$ cat config.mk
export PLATFORM = ihp-sg13g2
export DESIGN_NAME = fetch_stage
export DESIGN_NICKNAME = d
export VERILOG_FILES = /design/src/rtl/cpu_pkg.sv /design/src/rtl/fetch_hold_buf.sv /design/src/rtl/fetch_stage.sv
export SDC_FILE = /design/constraint.sdc
export NUM_CORES = 1
export LEC_CHECK = 0
export ABC_AREA = 0
export BUFFER_PORTS_ARGS = -buffer_cell sg13g2_buf_4
export CAP_MARGIN = 20
export CORE_ASPECT_RATIO = 0.7
export CORE_UTILIZATION = 50
export CTS_BUF_LIST = sg13g2_buf_2
export DETAILED_ROUTE_END_ITERATION = 8
export PLACE_DENSITY = 0.73
export RECOVER_POWER = 25
export SLEW_MARGIN = 0
export SYNTH_ARGS = -nofsm -noshare
export SYNTH_HDL_FRONTEND = slang
export SYNTH_SLANG_ARGS = --single-unit
$ cat constraint.sdc
create_clock -name clk -period 3 [get_ports clk]
set_input_delay 0.45 -clock clk [delete_from_list [all_inputs] [get_ports clk]]
set_output_delay 0.45 -clock clk [all_outputs]
set_load 0.1 [all_outputs]
$ cat src/rtl/cpu_pkg.sv
// Shared definitions for the 16-bit pipeline: widths, reset PC, bubble encoding, fetch states.
package cpu_pkg;
  localparam int unsigned XLEN = 16;
  localparam logic [XLEN-1:0] NOP_INSTR = 16'h0000;
  localparam logic [XLEN-1:0] RESET_PC = 16'h0000;

  typedef enum logic {
    RUN  = 1'b0,
    HOLD = 1'b1
  } fetch_state_e;
endpackage

$ cat src/rtl/fetch_hold_buf.sv
// One-entry {instr, pc} buffer that parks a read response arriving while IF/ID is stalled.
module fetch_hold_buf #(
  parameter int unsigned XLEN = cpu_pkg::XLEN
) (
  input  logic            clk,
  input  logic            rst_n,
  input  logic            load,
  input  logic            drain,
  input  logic            clear,
  input  logic [XLEN-1:0] load_instr,
  input  logic [XLEN-1:0] load_pc,
  output logic [XLEN-1:0] instr,
  output logic [XLEN-1:0] pc,
  output logic            hold_valid
);

  // clear beats load beats drain
  always_ff @(posedge clk) begin
    if (!rst_n) begin
      hold_valid <= 1'b0;
      instr      <= '0;
      pc         <= '0;
    end else if (clear) begin
      hold_valid <= 1'b0;
    end else if (load) begin
      hold_valid <= 1'b1;
      instr      <= load_instr;
      pc         <= load_pc;
    end else if (drain) begin
      hold_valid <= 1'b0;
    end
  end

endmodule

$ cat src/rtl/fetch_stage.sv
// IF stage: PC, instruction-memory issue, stall hold buffer and IF/ID register.
// Optional FETCH_PERF_CNT_EN adds saturating stall_cnt / flush_cnt outputs.
module fetch_stage #(
  parameter int unsigned      XLEN      = cpu_pkg::XLEN,
  parameter logic [XLEN-1:0]  RESET_PC  = cpu_pkg::RESET_PC,
  parameter logic [XLEN-1:0]  NOP_INSTR = cpu_pkg::NOP_INSTR
) (
  input  logic            clk,
  input  logic            rst_n,
  input  logic            pc_write,
  input  logic            ifid_write,
  input  logic            redirect_valid,
  input  logic [XLEN-1:0] redirect_pc,
  output logic            imem_req,
  output logic [XLEN-1:0] imem_addr,
  input  logic [XLEN-1:0] imem_rdata,
  output logic [XLEN-1:0] ifid_instr,
  output logic [XLEN-1:0] ifid_pc,
  output logic            ifid_valid
`ifdef FETCH_PERF_CNT_EN
  ,
  output logic [15:0]     stall_cnt,
  output logic [15:0]     flush_cnt
`endif
);
  import cpu_pkg::*;

  fetch_state_e    state;
  logic [XLEN-1:0] pc;
  logic            inflight;
  logic [XLEN-1:0] inflight_pc;
  logic            hold_valid;
  logic [XLEN-1:0] hold_instr;
  logic [XLEN-1:0] hold_pc;
  logic            load_hold;
  logic            drain_hold;

  // No new fetch while a parked response is waiting or a redirect is in progress
  assign imem_req   = rst_n & pc_write & ~redirect_valid & ~hold_valid;
  assign imem_addr  = pc;
  assign load_hold  = (state == RUN) & ~ifid_write & inflight & ~redirect_valid;
  assign drain_hold = (state == HOLD) & ifid_write & ~redirect_valid;

  fetch_hold_buf #(.XLEN(XLEN)) u_hold (
    .clk        (clk),
    .rst_n      (rst_n),
    .load       (load_hold),
    .drain      (drain_hold),
    .clear      (redirect_valid),
    .load_instr (imem_rdata),
    .load_pc    (inflight_pc),
    .instr      (hold_instr),
    .pc         (hold_pc),
    .hold_valid (hold_valid)
  );

  always_ff @(posedge clk) begin
    if (!rst_n) begin
      state       <= RUN;
      pc          <= RESET_PC;
      inflight    <= 1'b0;
      inflight_pc <= '0;
      ifid_instr  <= NOP_INSTR;
      ifid_pc     <= '0;
      ifid_valid  <= 1'b0;
    end else if (redirect_valid) begin
      state      <= RUN;
      pc         <= redirect_pc;
      inflight   <= 1'b0;
      ifid_instr <= NOP_INSTR;
      ifid_valid <= 1'b0;
    end else begin
      if (imem_req) begin
        pc          <= pc + XLEN'(1);
        inflight    <= 1'b1;
        inflight_pc <= pc;
      end else begin
        inflight <= 1'b0;
      end

      unique case (state)
        RUN: begin
          if (ifid_write) begin
            if (inflight) begin
              ifid_instr <= imem_rdata;
              ifid_pc    <= inflight_pc;
              ifid_valid <= 1'b1;
            end else begin
              ifid_instr <= NOP_INSTR;
              ifid_valid <= 1'b0;
            end
          end else if (inflight) begin
            state <= HOLD;
          end
        end
        HOLD: begin
          if (ifid_write) begin
            ifid_instr <= hold_instr;
            ifid_pc    <= hold_pc;
            ifid_valid <= 1'b1;
            state      <= RUN;
          end
        end
        default: state <= RUN;
      endcase
    end
  end

`ifdef FETCH_PERF_CNT_EN
  // Saturating event counters
  always_ff @(posedge clk) begin
    if (!rst_n) begin
      stall_cnt <= '0;
      flush_cnt <= '0;
    end else begin
      if (!ifid_write && stall_cnt != 16'hFFFF) stall_cnt <= stall_cnt + 16'd1;
      if (redirect_valid && flush_cnt != 16'hFFFF) flush_cnt <= flush_cnt + 16'd1;
    end
  end
`endif

endmodule

Word-level counts from Yosys, hierarchy flattened. Cells that the tools add are included.

Bits in latches: 0. RAM bits: 0. Output and inout port bits: 50. ROM bits: 0. Register bits after elaboration: 100. Memories kept: 0.

Reductions and logical operators: 7. Divide/modulo/power cells: 0. Equal/unequal tests: 3. Add/sub/neg operators: 1. Multiplexer cells: 20. Order comparisons: 0. Bitwise logic cells: 13. Shifts and indexed selects: 0. $mul: 0.

Operators with widths (count): $mux 16 (8); $pmux 16 s2 (2); $add 16x1->16 const B (1); $and 1x1->1 (8); $mux 1 (8); $ne 2x2->1 const B (3); $reduce_and 2->1 (3); $not 1->1 (5); $pmux 1 s2 (2); $reduce_and 4->1 (1); $reduce_bool 2->1 (2); $reduce_or 2->1 (1).

Logic depth before layout (Yosys ltp). Gate-level depths: netlist (run 1).

Depth after elaboration: 5. Mapped depth: 8.

Modules after synthesis. Synthesis (run 1) repeated with hierarchy kept, for this count alone.

Cell total of the unflattened synthesis: 545. Area, all modules: 9414.8 µm².

By module, submodules not included: fetch_stage (sequential area each 3282.2 µm², cells an instance 399, times used 1, area each 6339.4 µm²); fetch_hold_buf (sequential area each 1616.6 µm², cells an instance 146, times used 1, area each 3075.4 µm²).

Worst setup path before layout (run 1). No wires, ideal clock.

Kind: in2out. Start point: input rst_n. End point: output imem_req. Required time: 2.550 ns. Stages on the path: 6. Path slack: 1.533 ns. Data arrival time: 1.017 ns. Cell sequence: buf_2 nor2b_2 nand2_1 buf_4 inv_4 buf_4.

Cells in the longest elaborated chain, start to end: 3.

RTL lines: start: declaration (line fetch_stage.sv:9) `input logic rst_n,`; $and 1x1->1 (3 in series) (line fetch_stage.sv:39) `assign imem_req = rst_n & pc_write & ~redirect_valid & ~hold_valid;`; end: declaration (line fetch_stage.sv:14) `output logic imem_req,`.

No other way between the ends.

Worst setup path after layout (run 1).
Start point: input redirect_valid. End point: output imem_req.

Cells in the longest elaborated chain, start to end: 3.

RTL lines: start: declaration (line fetch_stage.sv:12) `input logic redirect_valid,`; $not 1->1 (no line); $and 1x1->1 (2 in series) (line fetch_stage.sv:39).

No other way between the ends.

==> results.sh, run 1 <==
export IMPL_status="finished, violations left"
export IMPL_violations="max-fanout violations"
export IMPL_htree_levels=4
export IMPL_antenna_found_initial=0
export IMPL_synth_area_per_cell_um2=17.3
export IMPL_grt_max_degree=17
export IMPL_fp_row_count=29
export IMPL_drc_errors=0
export IMPL_fmax_ghz=0.523
export IMPL_core_area_um2=17700
export IMPL_initial_utilization_pct=52.1
export IMPL_yosys_warnings=1
export IMPL_grt_pass1_wl_um=26900
export IMPL_critPathTopFamily="buffers and inverters"
export IMPL_die_area_um2=29400
export IMPL_worstPathCellList="dlygate4sd2_1 > buf_1 > nor2b_1 > nand2_1 > inv_4 > buf_4"
export IMPL_wl_per_cell_um=22.2
export IMPL_cp_buffers_inverters=4
export IMPL_hold_buffers=0
export IMPL_hold_ws_ns=0.262
export IMPL_drv_fanout=1
export IMPL_muxShareOfSynthArea_pct=6.48
export IMPL_grt_pass1_vias=4344
export IMPL_finalCritPeriodShare_pct=63.8
export IMPL_worstMarginPinSlew_ns=0.429
export IMPL_pre_cts_ws_ns=1.16
export IMPL_synth_cell_type_count=33
export IMPL_synth_comb_area_leader="simple AND/OR/NAND/NOR gates"
export IMPL_slew_viol_final=0
export IMPL_synth_area_top_cells="dfrbpq_1 (53%), a21oi_1 (7.9%), mux2_1 (6.5%)"
export IMPL_clockRootBuffer="buf_2"
export IMPL_fin_tns_setup_ns=0
export IMPL_dp_hpwl_um=13500
export IMPL_synth_compound_area_share_pct=10.1
export IMPL_slowest_delay_ns=0.26
export IMPL_rsz0062_at_grt="no"
export IMPL_cp_start_kind="input pin"
export IMPL_clockBufferDepth=2
export IMPL_nets=781
export IMPL_yosysMostFrequentCell="dfrbpq_1"
export IMPL_grtUsageTotal_pct=7.83
export IMPL_vias=4052
export IMPL_ys_seq_elements=100
export IMPL_path_class="in2out"
export IMPL_clock_latency_ns=0.35
export IMPL_synth_area_um2=9240
export IMPL_cts_tree="built"
export IMPL_setup_slack_ns=1.09
export IMPL_setup_viol=0
export IMPL_synthSimpleGateAreaFrac_pct=23.4
export IMPL_drtPass1Iterations=5
export IMPL_synthXorXnorAreaFrac_pct=1.10
export IMPL_hold_viol=0
export IMPL_seq_area_frac_synth_pct=53.0
export IMPL_post_route_min_period_ns=1.91
export IMPL_num_tap_cells=0
export IMPL_endpoint_kind="primary output"
export IMPL_power_density_nw_per_um2=220
export IMPL_worstHoldPathType="in2reg"
export IMPL_die_y_um=149
export IMPL_required_ns=2.55
export IMPL_yosys_area_top_type_share_pct=53.0
export IMPL_syn_to_final_growth_pct=21.1
export IMPL_syn_instance_count=534
export IMPL_ys_flop_type="dfrbpq_1"
export IMPL_gp_congestion=0.511
export IMPL_slew_headroom_pct=82.9
export IMPL_layout_drive_gt1_share_pct=12.3
export IMPL_cts_setup_buffers=0
export IMPL_cellLeakagePower_nw=459
export IMPL_cts_buffers=17
export IMPL_vdd_ir_drop_max_mv=4.15
export IMPL_cts_sinks=100
export IMPL_max_cap_violations=0
export IMPL_cp_max_fo=8
export IMPL_wl_um=16700
export IMPL_grt_overflow_total=0
export IMPL_vias_per_cell=5.37
export IMPL_die_x_um=197
export IMPL_first_iter_violations=201
export IMPL_crit_slowest_cell="nand2_1"
export IMPL_postRouteAntennaNets=0
export IMPL_num_antenna_cells=0
export IMPL_synth_top_area_cell="dfrbpq_1"
export IMPL_synth_commonest_cells="dfrbpq_1 (100), a21oi_1 (80), nand2_1 (57)"
export IMPL_portBuffers=86
export IMPL_cts_resized_gates=0
export IMPL_arrival_ns=1.46
export IMPL_clk_pin_slew_ns=0.08
export IMPL_io_pins=87
export IMPL_clock_skew_final_ns=0.0122
==> layer usage <==
metal	routed length, um	GRT usage (%)	up-vias	part of all wire, %
Metal4	222	0	0	1.3
Metal5	0	0	-	0
Metal1	-	-	2206	-
Metal2	8670	18.4	1785	52
Metal3	7850	13.4	61	47
==> power by group <==
part / switching, W / internal [W]
combinational: 0.000148 / 0.0000725
clock: 0.000285 / 0.000123
sequential: 0.0000203 / 0.00181
total: 0.000454 / 0.00201
==> state kept, by name, indices dropped and copies added (netlist names), 16 cells and up <==
register,count
inflight_pc,16
ifid_instr,16
imem_addr,16
ifid_pc,16
u_hold.instr,16
u_hold.pc,16
==> through the flow <==
| step | cell area, um^2 | power [W] | util [%] | cells |
|---|---|---|---|---|
| CTS | 11300 | 0.00248 | 63.8 | 754 |
| global placement | 11100 | 0.00209 | 62.5 | 725 |
| global route | 11200 | 0.00254 | 63.1 | 754 |
| detailed placement | 11100 | 0.00210 | 62.5 | 725 |
| finish | 11200 | 0.00246 | 63.1 | 754 |
| floorplan | 9950 | 0.00202 | - | 633 |
==> worst paths after layout <==
path | from | to | slack [ns] | depth (start not counted)
worst max register to register | inflight | u_hold.pc[14] | 1.40 | 6
worst max-delay path | redirect_valid | imem_req | 1.09 | 6
worst min register to register | ifid_pc[8] | ifid_pc[8] | 0.32 | 2
worst min-delay path | ifid_write | state | 0.26 | 2
==> kinds of logic after synthesis <==
group,Yosys count
and+or+nand+nor,239
AOI/OAI and AO/OA,100
DFF,100
buffers and inverters,54
muxes,33
xor gates and xnor gates,7
other,1
==> cells in the final DEF (no fill, tap or decap), drive strengths merged, types with 4 or more instances in the layout <==
master / instances
nand2: 57
inv: 22
mux2: 33
nand3b: 20
a21oi: 80
xnor2: 7
nor3: 26
buf: 152
nand4: 6
a22oi: 4
nand3: 4
dfrbpq: 100
and2: 51
tiehi: 100
nor4: 6
nor2: 37
nor2b: 22
o21ai: 12
==> area by class of cell <==
class | count | area [um^2]
repair buffers | 136 | 1500
flip-flops and latches | 100 | 4900
inverters | 10 | 61.7
clock buffers | 17 | 154
tie cells | 100 | 726
fillers | 917 | 6550
clock inverters | 12 | 65.3
multi-input cells | 379 | 3780
Power figures use the tool's default switching activity.
==> run 2: changes to the inputs <==
--- a/config.mk
+++ b/config.mk
@@ -5,14 +5,14 @@
 export SDC_FILE = /design/constraint.sdc
 export NUM_CORES = 1
 export LEC_CHECK = 0
-export ABC_AREA = 0
+export ABC_AREA = 1
 export BUFFER_PORTS_ARGS = -buffer_cell sg13g2_buf_4
 export CAP_MARGIN = 20
 export CORE_ASPECT_RATIO = 0.7
 export CORE_UTILIZATION = 50
 export CTS_BUF_LIST = sg13g2_buf_2
 export DETAILED_ROUTE_END_ITERATION = 8
-export PLACE_DENSITY = 0.73
+export PLACE_DENSITY = 0.74
 export RECOVER_POWER = 25
 export SLEW_MARGIN = 0
 export SYNTH_ARGS = -nofsm -noshare
==> constraint.sdc (replaced) <==
create_clock -name clk -period 1.8 [get_ports clk]
set_input_delay 0.27 -clock clk [delete_from_list [all_inputs] [get_ports clk]]
set_output_delay 0.27 -clock clk [all_outputs]
set_load 0.1 [all_outputs]
==> results.sh, run 2 <==
export IMPL_status="finished, violations left"
export IMPL_violations="max-fanout violations"
export IMPL_yosys_area_top_type_share_pct=57.3
export IMPL_synth_cell_type_count=25
export IMPL_drc_errors=0
export IMPL_yosys_warnings=1
export IMPL_comb_power_share_pct=10.2
export IMPL_synth_commonest_cells="a21oi_1 (111), dfrbpq_1 (100), o21ai_1 (97)"
export IMPL_cellLeakagePower_nw=407
export IMPL_synth_area_um2=8550
export IMPL_fp_row_count=28
export IMPL_nets=801
export IMPL_wl_metal3_um=7820
export IMPL_r2r_setup_slack_ns=0.16
export IMPL_endpoint="imem_addr[14]"
export IMPL_grtUsageTotal_pct=8.10
export IMPL_syn_to_final_growth_pct=26.0
export IMPL_io_pins=87
export IMPL_htree_levels=4
export IMPL_num_antenna_cells=0
export IMPL_hold_viol=0
export IMPL_clock_latency_ns=0.35
export IMPL_clk_pin_slew_ns=0.08
export IMPL_seq_area_frac_synth_pct=57.3
export IMPL_rr_startpoint="imem_addr[0]"
export IMPL_cp_buffers_inverters=2
export IMPL_fmax_ghz=0.608
export IMPL_rsz0062_at_grt="no"
export IMPL_instances_no_fill=777
export IMPL_p_int_w=0.00343
export IMPL_clock_power_share_pct=16.7
export IMPL_worstHoldPathType="in2reg"
export IMPL_wl_metal2_um=7990
export IMPL_vias_per_cell=5.28
export IMPL_final_common_cell="a21oi_1"
export IMPL_cp_max_fo=6
export IMPL_drtPass1Iterations=5
export IMPL_swShare_pct=19.2
export IMPL_seqPwrFrac_pct=73.1
export IMPL_portBuffers=86
export IMPL_worstMarginPinSlew_ns=0.424
export IMPL_cp_depth=11
export IMPL_clock_skew_final_ns=0.0149
export IMPL_num_tap_cells=0
export IMPL_hold_ws_ns=0.0893
export IMPL_required_ns=2.03
export IMPL_slowest_delay_ns=0.25
export IMPL_ys_flop_type="dfrbpq_1"
export IMPL_fin_tns_setup_ns=0
export IMPL_gp_congestion=0.527
export IMPL_antenna_found_initial=0
export IMPL_finalCritPeriodShare_pct=91.3
export IMPL_dp_hpwl_um=13000
export IMPL_layout_drive_gt1_share_pct=13.3
export IMPL_die_x_um=191
export IMPL_max_cap_violations=0
export IMPL_endpoint_kind="register"
export IMPL_crit_slowest_cell="dfrbpq_2"
export IMPL_syn_instance_count=541
export IMPL_fillers=866
export IMPL_synth_area_per_cell_um2=15.8
export IMPL_wl_metal4_um=332
export IMPL_initial_utilization_pct=51.8
export IMPL_clockRootBuffer="buf_2"
export IMPL_cts_sinks=100
export IMPL_reg2regPathDepth=11
export IMPL_clockBufferDepth=2
export IMPL_grt_max_degree=17
export IMPL_grt_pass1_vias=4363
export IMPL_hold_buffers=0
export IMPL_setup_viol=0
export IMPL_core_area_um2=16500
export IMPL_critPathTopFamily="simple AND/OR/NAND/NOR gates"
export IMPL_postRouteAntennaNets=0
export IMPL_grt_pass1_wl_um=26500
export IMPL_power_density_nw_per_um2=394
export IMPL_synth_area_top_cells="dfrbpq_1 (57%), a21oi_1 (12%), o21ai_1 (10%)"
export IMPL_wl_per_cell_um=20.8
export IMPL_power_switching_w=0.000815
export IMPL_cts_buffers=17
export IMPL_drv_fanout=1
export IMPL_arrival_ns=1.87
export IMPL_critPathLaunch="imem_addr[0]"
export IMPL_cp_start_kind="register"
export IMPL_post_place_cells=739
export IMPL_worstPathCellList="nand2_2 > nor3_2 > nand4_1 > buf_2 > nor3_2 > nand4_1 > nor3_2 > inv_1 > nand2b_2 > nand3_1 > a21oi_2"
export IMPL_grt_overflow_total=0
export IMPL_slew_headroom_pct=83.1
export IMPL_first_iter_violations=244
export IMPL_yosysMostFrequentCell="a21oi_1"
export IMPL_cpMostUsedCell="nor3_2"
export IMPL_vdd_ir_drop_max_mv=7.16
export IMPL_ys_seq_elements=100
export IMPL_path_class="reg2reg"
export IMPL_slew_viol_final=0
export IMPL_die_y_um=144
export IMPL_wl_um=16100
export IMPL_post_route_min_period_ns=1.64
export IMPL_reg2reg_to="imem_addr[14]"
export IMPL_vias=4101
export IMPL_die_area_um2=27600
export IMPL_final_cell_mix="a21oi_1 (111), tiehi (100), inv_1 (98)"
export IMPL_cts_tree="built"
export IMPL_synth_top_area_cell="dfrbpq_1"
run 2: cell types whose count changed after synthesis, sizes merged, moves of 21 or more:
cell	previous run	this run
o21ai	12	97
inv	10	86
and2	51	0
mux2	33	0
a21oi	80	112
nor2	37	12
nor3	26	4
nor2b	22	1
run 2: metrics by stage:
stage | area [um^2] | util, % | worst slack [ns] | total power [W]
after floorplan | 9270 | - | 0.00999 | 0.00345
after global placement | 10600 | 64.2 | 0.237 | 0.00359
after detailed placement | 10600 | 64.2 | 0.114 | 0.00360
after CTS | 10800 | 65.7 | 0.0928 | 0.00427
after global routing | 10800 | 65.2 | 0.00836 | 0.00438
final | 10800 | 65.2 | 0.156 | 0.00424
run 2: final cells by class:
cell class / count / area, um^2 / share of cell area [%]
Timing Repair Buffer: 147 / 1570 / 14.6
Clock inverter: 12 / 65.3 / 0.607
Tie cell: 100 / 726 / 6.74
Inverter: 86 / 468 / 4.35
Sequential cell: 100 / 4900 / 45.6
Clock buffer: 20 / 181 / 1.69
Multi-Input combinational cell: 312 / 2850 / 26.4
run 2: worst min-delay path by stage:
stage / startpoint / to / depth (start not counted)
2_1_floorplan: u_hold.pc[0] / u_hold.pc[0] / 2
3_3_place_gp: u_hold.instr[9] / u_hold.instr[9] / 2
3_5_place_dp: u_hold.pc[0] / u_hold.pc[0] / 2
4_1_cts: imem_rdata[1] / ifid_instr[1] / 3
5_1_grt: imem_rdata[2] / ifid_instr[2] / 3
6_report: imem_rdata[1] / ifid_instr[1] / 3
run 2: worst reg2reg max path, stage by stage, from the launching register on:
cell and delay [ns]:
dfrbpq_2 0.25, nand2_2 0.09, nor3_2 0.10, nand4_1 0.13, buf_2 0.13, nor3_2 0.14, nand4_1 0.22, nor3_2 0.18
inv_1 0.09, nand2b_2 0.04, nand3_1 0.09, a21oi_2 0.08
run 2: power by group through the flow:
stage	registers, W	logic [W]	clock network (W)
finish	0.00310	0.000433	0.000708
detailed placement	0.00317	0.000436	0
global route	0.00309	0.000472	0.000810
floorplan	0.00329	0.000157	0
global placement	0.00316	0.000430	0
CTS	0.00310	0.000437	0.000734
run 2: cells by family after synthesis:
| kind of cell | Yosys count | share of synthesized area, % |
|---|---|---|
| other cells | 1 | 0.0849 |
| buf+inv | 128 | 9.30 |
| xor+xnor | 3 | 0.509 |
| flops | 100 | 57.3 |
| compound gates | 226 | 24.6 |
| simple gates | 83 | 8.22 |
run 2: layer usage:
layer | track usage (%) | up-vias | part of all wire (%)
Metal1 | - | 2235 | -
Metal2 | 18.2 | 1794 | 49
Metal3 | 14.4 | 72 | 48
Metal4 | 0 | 0 | 2.1
Metal5 | 0 | - | 0
run 2: what timing repair did:
item | 4_1_cts | 5_1_grt
setup endpoints to repair | 0 | 3
gates resized for setup | 0 | 0
setup buffers | 0 | 6
==> run 3: changes to the inputs <==
==> constraint.sdc (replaced) <==
create_clock -name clk -period 1.53 [get_ports clk]
set_input_delay 0.2295 -clock clk [delete_from_list [all_inputs] [get_ports clk]]
set_output_delay 0.2295 -clock clk [all_outputs]
set_load 0.1 [all_outputs]
==> results.sh, run 3 (synthesis gave the netlist of run 2 again) <==
export IMPL_core_area_um2=16500
export IMPL_num_tap_cells=0
export IMPL_wl_per_cell_um=20.8
export IMPL_max_cap_violations=0
export IMPL_rsz0062_at_grt="yes"
export IMPL_io_pins=87
export IMPL_cts_sinks=100
export IMPL_slew_headroom_pct=83.0
export IMPL_first_iter_violations=212
export IMPL_status="finished, violations left"
export IMPL_clk_pin_slew_ns=0.08
export IMPL_dpl_cell_area_um2=10700
export IMPL_fp_row_count=28
export IMPL_final_cell_mix="a21oi_1 (111), tiehi (100), inv_1 (97), o21ai_1 (97), dfrbpq_1 (93)"
export IMPL_post_route_min_period_ns=1.44
export IMPL_arrival_ns=1.67
export IMPL_portBuffers=86
export IMPL_clockBufferDepth=2
export IMPL_clock_latency_ns=0.35
export IMPL_wl_um=16500
export IMPL_drtPass1Iterations=4
export IMPL_antenna_found_initial=0
export IMPL_slew_viol_final=0
export IMPL_final_common_cell="a21oi_1"
export IMPL_initial_utilization_pct=51.8
export IMPL_wl_metal4_um=268
export IMPL_vias=4149
export IMPL_pre_cts_ws_ns=0.0630
export IMPL_syn_to_final_growth_pct=28.2
export IMPL_die_y_um=144
export IMPL_postRouteAntennaNets=0
export IMPL_layout_drive_gt1_share_pct=14.3
export IMPL_drv_fanout=1
export IMPL_htree_levels=4
export IMPL_seq_area_um2=4910
export IMPL_power_switching_w=0.000971
export IMPL_die_x_um=191
export IMPL_wl_metal2_um=8000
export IMPL_wl_metal3_um=8220
export IMPL_multi_input_area_um2=2850
export IMPL_clock_power_share_pct=16.8
export IMPL_final_cell_area_um2=11000
export IMPL_grt_overflow_total=0
export IMPL_hold_viol=0
export IMPL_num_antenna_cells=0
export IMPL_nets=815
export IMPL_dp_hpwl_um=13400
export IMPL_worstHoldPathType="in2reg"
export IMPL_clockRootBuffer="buf_2"
export IMPL_top_layer="Metal4"
export IMPL_comb_power_share_pct=10.5
export IMPL_finalCritPeriodShare_pct=94.4
export IMPL_drc_errors=0
export IMPL_fillers=833
export IMPL_grt_pass1_wl_um=26600
export IMPL_required_ns=1.76
export IMPL_worstMarginPinSlew_ns=0.426
export IMPL_setup_slack_ns=0.0850
export IMPL_violations="max-fanout violations"
export IMPL_setup_viol=0
export IMPL_grtUsageTotal_pct=8.22
export IMPL_cts_buffers=17
export IMPL_gp_congestion=0.534
export IMPL_cp_max_fo=3
export IMPL_grt_max_degree=17
export IMPL_die_area_um2=27600
export IMPL_fmax_ghz=0.692
export IMPL_cts_tree="built"
export IMPL_seqPwrFrac_pct=72.7
export IMPL_path_class="reg2reg"
export IMPL_p_int_w=0.00404
export IMPL_cp_start_kind="register"
export IMPL_vdd_ir_drop_max_mv=10.7
export IMPL_endpoint_kind="register"
export IMPL_vias_per_cell=5.25
export IMPL_cellLeakagePower_nw=401
export IMPL_grt_pass1_vias=4306
export IMPL_clock_skew_final_ns=0.0134
export IMPL_power_density_nw_per_um2=457
export IMPL_swShare_pct=19.4
[run 3: cell count changes in the layout (fill, tap and decap cells not counted)]
cell           change
buf_4              +7
buf_1              +5
dfrbpq_1           -4
dfrbpq_2           +4
dlygate4sd3_1      +4
buf_2              -2
inv_1              -1
inv_2              +1
[run 3: power by group through the flow]
stage	sequential, W	clock (W)	combinational (W)
2_1_floorplan	0.00388	0	0.000184
3_3_place_gp	0.00373	0	0.000509
3_5_place_dp	0.00373	0	0.000516
4_1_cts	0.00364	0.000867	0.000517
5_1_grt	0.00364	0.000968	0.000574
6_report	0.00364	0.000843	0.000529
[run 3: critical path, cell delays in order, from the launching register on]
cell	delay [ns]
dfrbpq_2	0.22
nand2_2	0.07
nor3_2	0.10
nand4_1	0.15
nor3_2	0.11
nand4_1	0.13
buf_2	0.12
nor3_2	0.13
buf_1	0.10
nand3_1	0.08
nand3_1	0.06
a21oi_1	0.06
[run 3: cell type report]
cell class	instances	area share [%]
clock inverter	12	0.596
inverter	86	4.29
tie	100	6.62
timing repair buffer	161	16.1
sequential	100	44.8
multi-input combinational	312	26.0
clock buffer	20	1.66
[run 3: repair_timing]
item,CTS,global route
gates resized for setup,0,1
endpoints found under the setup margin,0,3
setup buffers,0,10
hold endpoints to repair,0,4
hold buffers,0,4
[run 3: path summary, 6_finish.rpt]
kind | start | endpoint | slack [ns] | cells after the start
max | imem_addr[0] | imem_addr[15] | 0.09 | 11
min | imem_rdata[3] | ifid_instr[3] | 0.06 | 3
max reg2reg | imem_addr[0] | imem_addr[15] | 0.09 | 11
min reg2reg | ifid_pc[10] | ifid_pc[10] | 0.30 | 2
[run 3: metrics by stage]
| step | power [W] | util, % | std cells | hold slack, ns | TNS [ns] |
|---|---|---|---|---|---|
| floorplan | 0.00406 | - | 640 | 0.266 | -0.206 |
| global placement | 0.00423 | 64.6 | 745 | 0.275 | 0 |
| detailed placement | 0.00424 | 64.6 | 745 | 0.278 | 0 |
| CTS | 0.00503 | 66.1 | 777 | 0.0292 | 0 |
| global route | 0.00518 | 66.4 | 791 | 0.00261 | -0.0295 |
| finish | 0.00501 | 66.4 | 791 | 0.0562 | 0 |
[run 3: per-layer routing]
metal / vias to the layer above / GRT usage, %
Metal5: - / 0
Metal4: 0 / 0
Metal3: 62 / 14.9
Metal2: 1828 / 18.2
Metal1: 2259 / -
